<file path="src/rtl/serial_adder.sv">
// Bit-serial adder: one full-adder cell plus a carry flop. The operands shift through
// LSB-first, one bit per clock, and the result is handed back over a valid/ready port.

module full_adder (
  input  logic a,
  input  logic b,
  input  logic ci,
  output logic s,
  output logic co
);
  assign s  = a ^ b ^ ci;
  assign co = (a & b) | (ci & (a ^ b));
endmodule

module serial_adder #(
  parameter int WIDTH = 8
) (
  input  logic             clk,
  input  logic             rst,
  input  logic             in_valid,
  output logic             in_ready,
  input  logic [WIDTH-1:0] a,
  input  logic [WIDTH-1:0] b,
  input  logic             cin,
  output logic             out_valid,
  input  logic             out_ready,
  output logic [WIDTH-1:0] sum,
  output logic             cout
);
  localparam int CW = (WIDTH > 1) ? $clog2(WIDTH) : 1;

  typedef enum logic [1:0] {IDLE, RUN, DONE} state_t;

  state_t           state, state_nx;
  logic [WIDTH-1:0] a_sh, b_sh, sum_sh;
  logic             carry;
  logic [CW-1:0]    cnt;
  logic             fa_s, fa_c;
  logic             last;

  full_adder u_fa (
    .a  (a_sh[0]),
    .b  (b_sh[0]),
    .ci (carry),
    .s  (fa_s),
    .co (fa_c)
  );

  assign last      = (cnt == CW'(WIDTH - 1));
  assign in_ready  = (state == IDLE);
  assign out_valid = (state == DONE);

  always_comb begin
    state_nx = state;
    case (state)
      IDLE:    if (in_valid)  state_nx = RUN;
      RUN:     if (last)      state_nx = DONE;
      DONE:    if (out_ready) state_nx = IDLE;
      default:                state_nx = IDLE;
    endcase
  end

  always_ff @(posedge clk or posedge rst) begin
    if (rst) state <= IDLE;
    else     state <= state_nx;
  end

  // sum/cout are loaded only on the RUN->DONE edge, so they hold the last result until the next one
  always_ff @(posedge clk or posedge rst) begin
    if (rst) begin
      a_sh   <= '0;
      b_sh   <= '0;
      sum_sh <= '0;
      carry  <= 1'b0;
      cnt    <= '0;
      sum    <= '0;
      cout   <= 1'b0;
    end else begin
      case (state)
        IDLE: begin
          if (in_valid) begin
            a_sh  <= a;
            b_sh  <= b;
            carry <= cin;
            cnt   <= '0;
          end
        end
        RUN: begin
          sum_sh <= {fa_s, sum_sh[WIDTH-1:1]};
          a_sh   <= {1'b0, a_sh[WIDTH-1:1]};
          b_sh   <= {1'b0, b_sh[WIDTH-1:1]};
          carry  <= fa_c;
          cnt    <= cnt + 1'b1;
          if (last) begin
            sum  <= {fa_s, sum_sh[WIDTH-1:1]};
            cout <= fa_c;
          end
        end
        default: ;
      endcase
    end
  end
endmodule

</file>
<file path="config.mk">
export PLATFORM = ihp-sg13g2
export DESIGN_NAME = serial_adder
export DESIGN_NICKNAME = d
export VERILOG_FILES = /design/src/rtl/serial_adder.sv
export SDC_FILE = /design/constraint.sdc
export NUM_CORES = 1
export LEC_CHECK = 0
export ABC_AREA = 1
export BUFFER_PORTS_ARGS = -buffer_cell sg13g2_buf_2
export CAP_MARGIN = 20
export CORE_MARGIN = 17
export CORE_UTILIZATION = 60
export DETAILED_ROUTE_END_ITERATION = 8
export GPL_TIMING_DRIVEN = 0
export PLACE_DENSITY_LB_ADDON = 0.12
export SYNTH_ARGS = -nofsm -noshare
export SYNTH_HDL_FRONTEND = slang
export SYNTH_HIERARCHICAL = 1
export SYNTH_SLANG_ARGS = --single-unit
</file>
<file path="constraint.sdc">
create_clock -name clk -period 1.35 [get_ports clk]
set_input_delay 0.0675 -clock clk [delete_from_list [all_inputs] [get_ports clk]]
set_output_delay 0.0675 -clock clk [all_outputs]
set_load 0.1 [all_outputs]
</file>
==> impl_results.md <==
* Status: finished, final reports clean
* Worst setup EP type: output port
* Largest net degree at the start of global routing at 9
* WP data arrival at 1.17 ns
* Clock Sinks at 38
* Total grt overflow at 0
* Maximum vdd drop at 49.6 mV
* Post-route setup slack at 0.112 ns
* Crit-path max FO at 8
* Post-synthesis cell type count at 18
* H-tree level count at 3
* Leak Pwr at 113 nW
* Number of global-route vias before repair at 1633
* Power per Cell Area at 1180 nW/um^2
* Clk buf depth at 2
* Setup repair after global routing missed its margin: no
* Xor/xnor share of the synthesized area at 0.421%
* Ratio of cells with drive above 1 in the final layout at 24.3%
* GRT Resource Usage Total at 7.32%
* # Post-CTS Setup Buffers at 0
* Clock-pin transition on the worst setup and hold timing paths at 0.04 ns
* Most common cell after layout, fill and taps aside: nand2_1
* Synth Warn # at 4
* Number of gates resized after cts at 3
* Pins Over Slew Limit at 0
* Placed Cells incl. Taps at 269
* Die area at 12100 sq um
* Hold buffers post-CTS at 0
* Worst Setup Start Kind: flip-flop
* WL/cell at 21.2 microns
* Skew-Pair Late Insertion Delay at 0.22 ns
* Final min period at 1.24 ns
* Core area at 5410 sq um
* Metal3 routed WL at 2680 microns
* Synth Instances at 220
* Min-Delay Path Class: primary input to flip-flop
* Seq/Total Area, Yosys at 53.9%
* Simple-gate share of the synthesized area at 32.4%
* Via-to-Cell Ratio at 5.59
* Well tap count at 0
* # IOs at 32
* 1st-iter DRT viols at 107
* Synth Area per Inst at 15.7 sq um
* Post-route DRC at 0
* CTS tree: done
* Worst EP required at 1.28 ns
* Pre-CTS WS at -0.0515 ns
* Cell Area, Synth at 3450 sq um
* Vias at 1566
* Syn Nets at 241
* Die Wd at 110 microns
* Slew margin rel. at 90.6%
* Design Area, Final at 4040 sq um
* Max Cap Viol at 0
* Final wirelength at 5950 microns
* Initial antenna violation count at 0
* Non-filler cells, final at 280
* First-pass DRT Iterations at 4
* Final HPWL DP at 4600 microns
* Metal4 wire length at 153 microns
* Commonest cells after routing, fill and taps aside: nand2_1, buf_2, dfrbpq_1
* Compound-cell area share of the yosys netlist at 2.37%
* Largest family of logic cells by synthesized area: simple AND/OR/NAND/NOR gates
* Initial Util at 63.8%
* Syn-to-layout area delta at 17.0%
* Max-fanout violation count at 0
* Routed length on Metal2 at 3120 microns
* First-pass GRT wire length at 9720 microns
* Slew @ Worst Pin at 0.237 ns
* Root buffer cell: buf_4
* CTS Buf Count at 9
* Crit share post-route at 91.7%
* PortBufs at 31
* # rows at 19
* Setup violators final at 0
* Antenna Violating Nets Remaining at 0
* Post-synthesis register bit count at 38
* Placed cell areas at 3870 sq um
* Die Y at 110 microns
* Mux cell area share after synthesis at 2.63%
* ANT cells at 0
* Layout Nets at 301
* Crit Path Class: flip-flop to output port
* Final Hold Viols at 0
* Max Clock Skew at 0.00285 ns
* Worst R2R Setup Slack at 0.13 ns
* Final GP Congestion at 0.472
* Fmax at 808 MHz
## sequential cells by signal, indices dropped and copies added, names as in the netlist
register  cells
a_sh          8
carry         1
sum_sh        7
state         2
cout          1
cnt           3
sum           8
b_sh          8
## synth_stat cells, drive strengths merged
master  number  area, sq um
nand2b       2         18.1
nand3       26          236
dfrbpq      38         1860
nor2         6         50.8
xnor2        1         14.5
o21ai        8         72.6
inv         13         88.9
nand2      110          813
mux2         5         90.7
buf         10          196
a21oi        1         9.07
## worst max-delay path: stages, from the launching register on
cell and delay (ns):
dfrbpq_1 0.23, buf_16 0.10, buf_2 0.14, buf_2 0.13
buf_2 0.15, nor2_2 0.08, buf_8 0.12
## power by group
group	total (W)	internal, W	switching (W)
registers	0.00239	0.00221	0.000183
clock network	0.000498	0.000248	0.000249
logic	0.00186	0.000702	0.00116
total	0.00476	0.00316	0.00159
## per-stage QoR
stage / total power, W / utilization (%) / setup TNS [ns] / hold WS, ns
2_1_floorplan: 0.00381 / - / 0 / 0.178
3_3_place_gp: 0.00413 / 69.1 / 0 / 0.242
3_5_place_dp: 0.00426 / 71.5 / -0.398 / 0.252
4_1_cts: 0.00477 / 74.2 / 0 / 0.0161
5_1_grt: 0.00503 / 74.6 / 0 / 0.0120
6_report: 0.00476 / 74.6 / 0 / 0.0227
## kinds of logic (layout without fill, tap and decap cells)
logic type                count (synthesis)  in the layout
xor gates and xnor gates                  1              1
buffers and inverters                    23             83
muxes                                     5              5
AOI/OAI and AO/OA                         9              9
DFF                                      38             38
and+or+nand+nor                         144            144
## metal layers
layer / GRT usage [%] / part of all wire, % / vias up
Metal5: 0 / 0 / -
Metal4: 0 / 2.6 / 0
Metal3: 11.7 / 45 / 28
Metal2: 18.4 / 52 / 699
Metal1: - / - / 839
## layout make-up
class / count / area (sq um)
buffer: 10 / 196
clock buffer: 9 / 131
clock inverter: 2 / 10.9
fill: 252 / 1380
inverter: 13 / 88.9
multi-input combinational: 159 / 1310
sequential: 38 / 1860
timing repair buffer: 49 / 435
## path summary, 6_finish.rpt
kind / startpoint / end / cells past startpoint
setup reg to reg: state[1] / a_sh[2] / 10
hold / removal: b[7] / b_sh[7] / 3
hold reg to reg: sum[1] / sum[1] / 2
setup / recovery: state[0] / out_valid / 6
min in group asynchronous: rst / cout / 3
max in group asynchronous: rst / a_sh[5] / 5
Power figures use the tool's default switching activity.
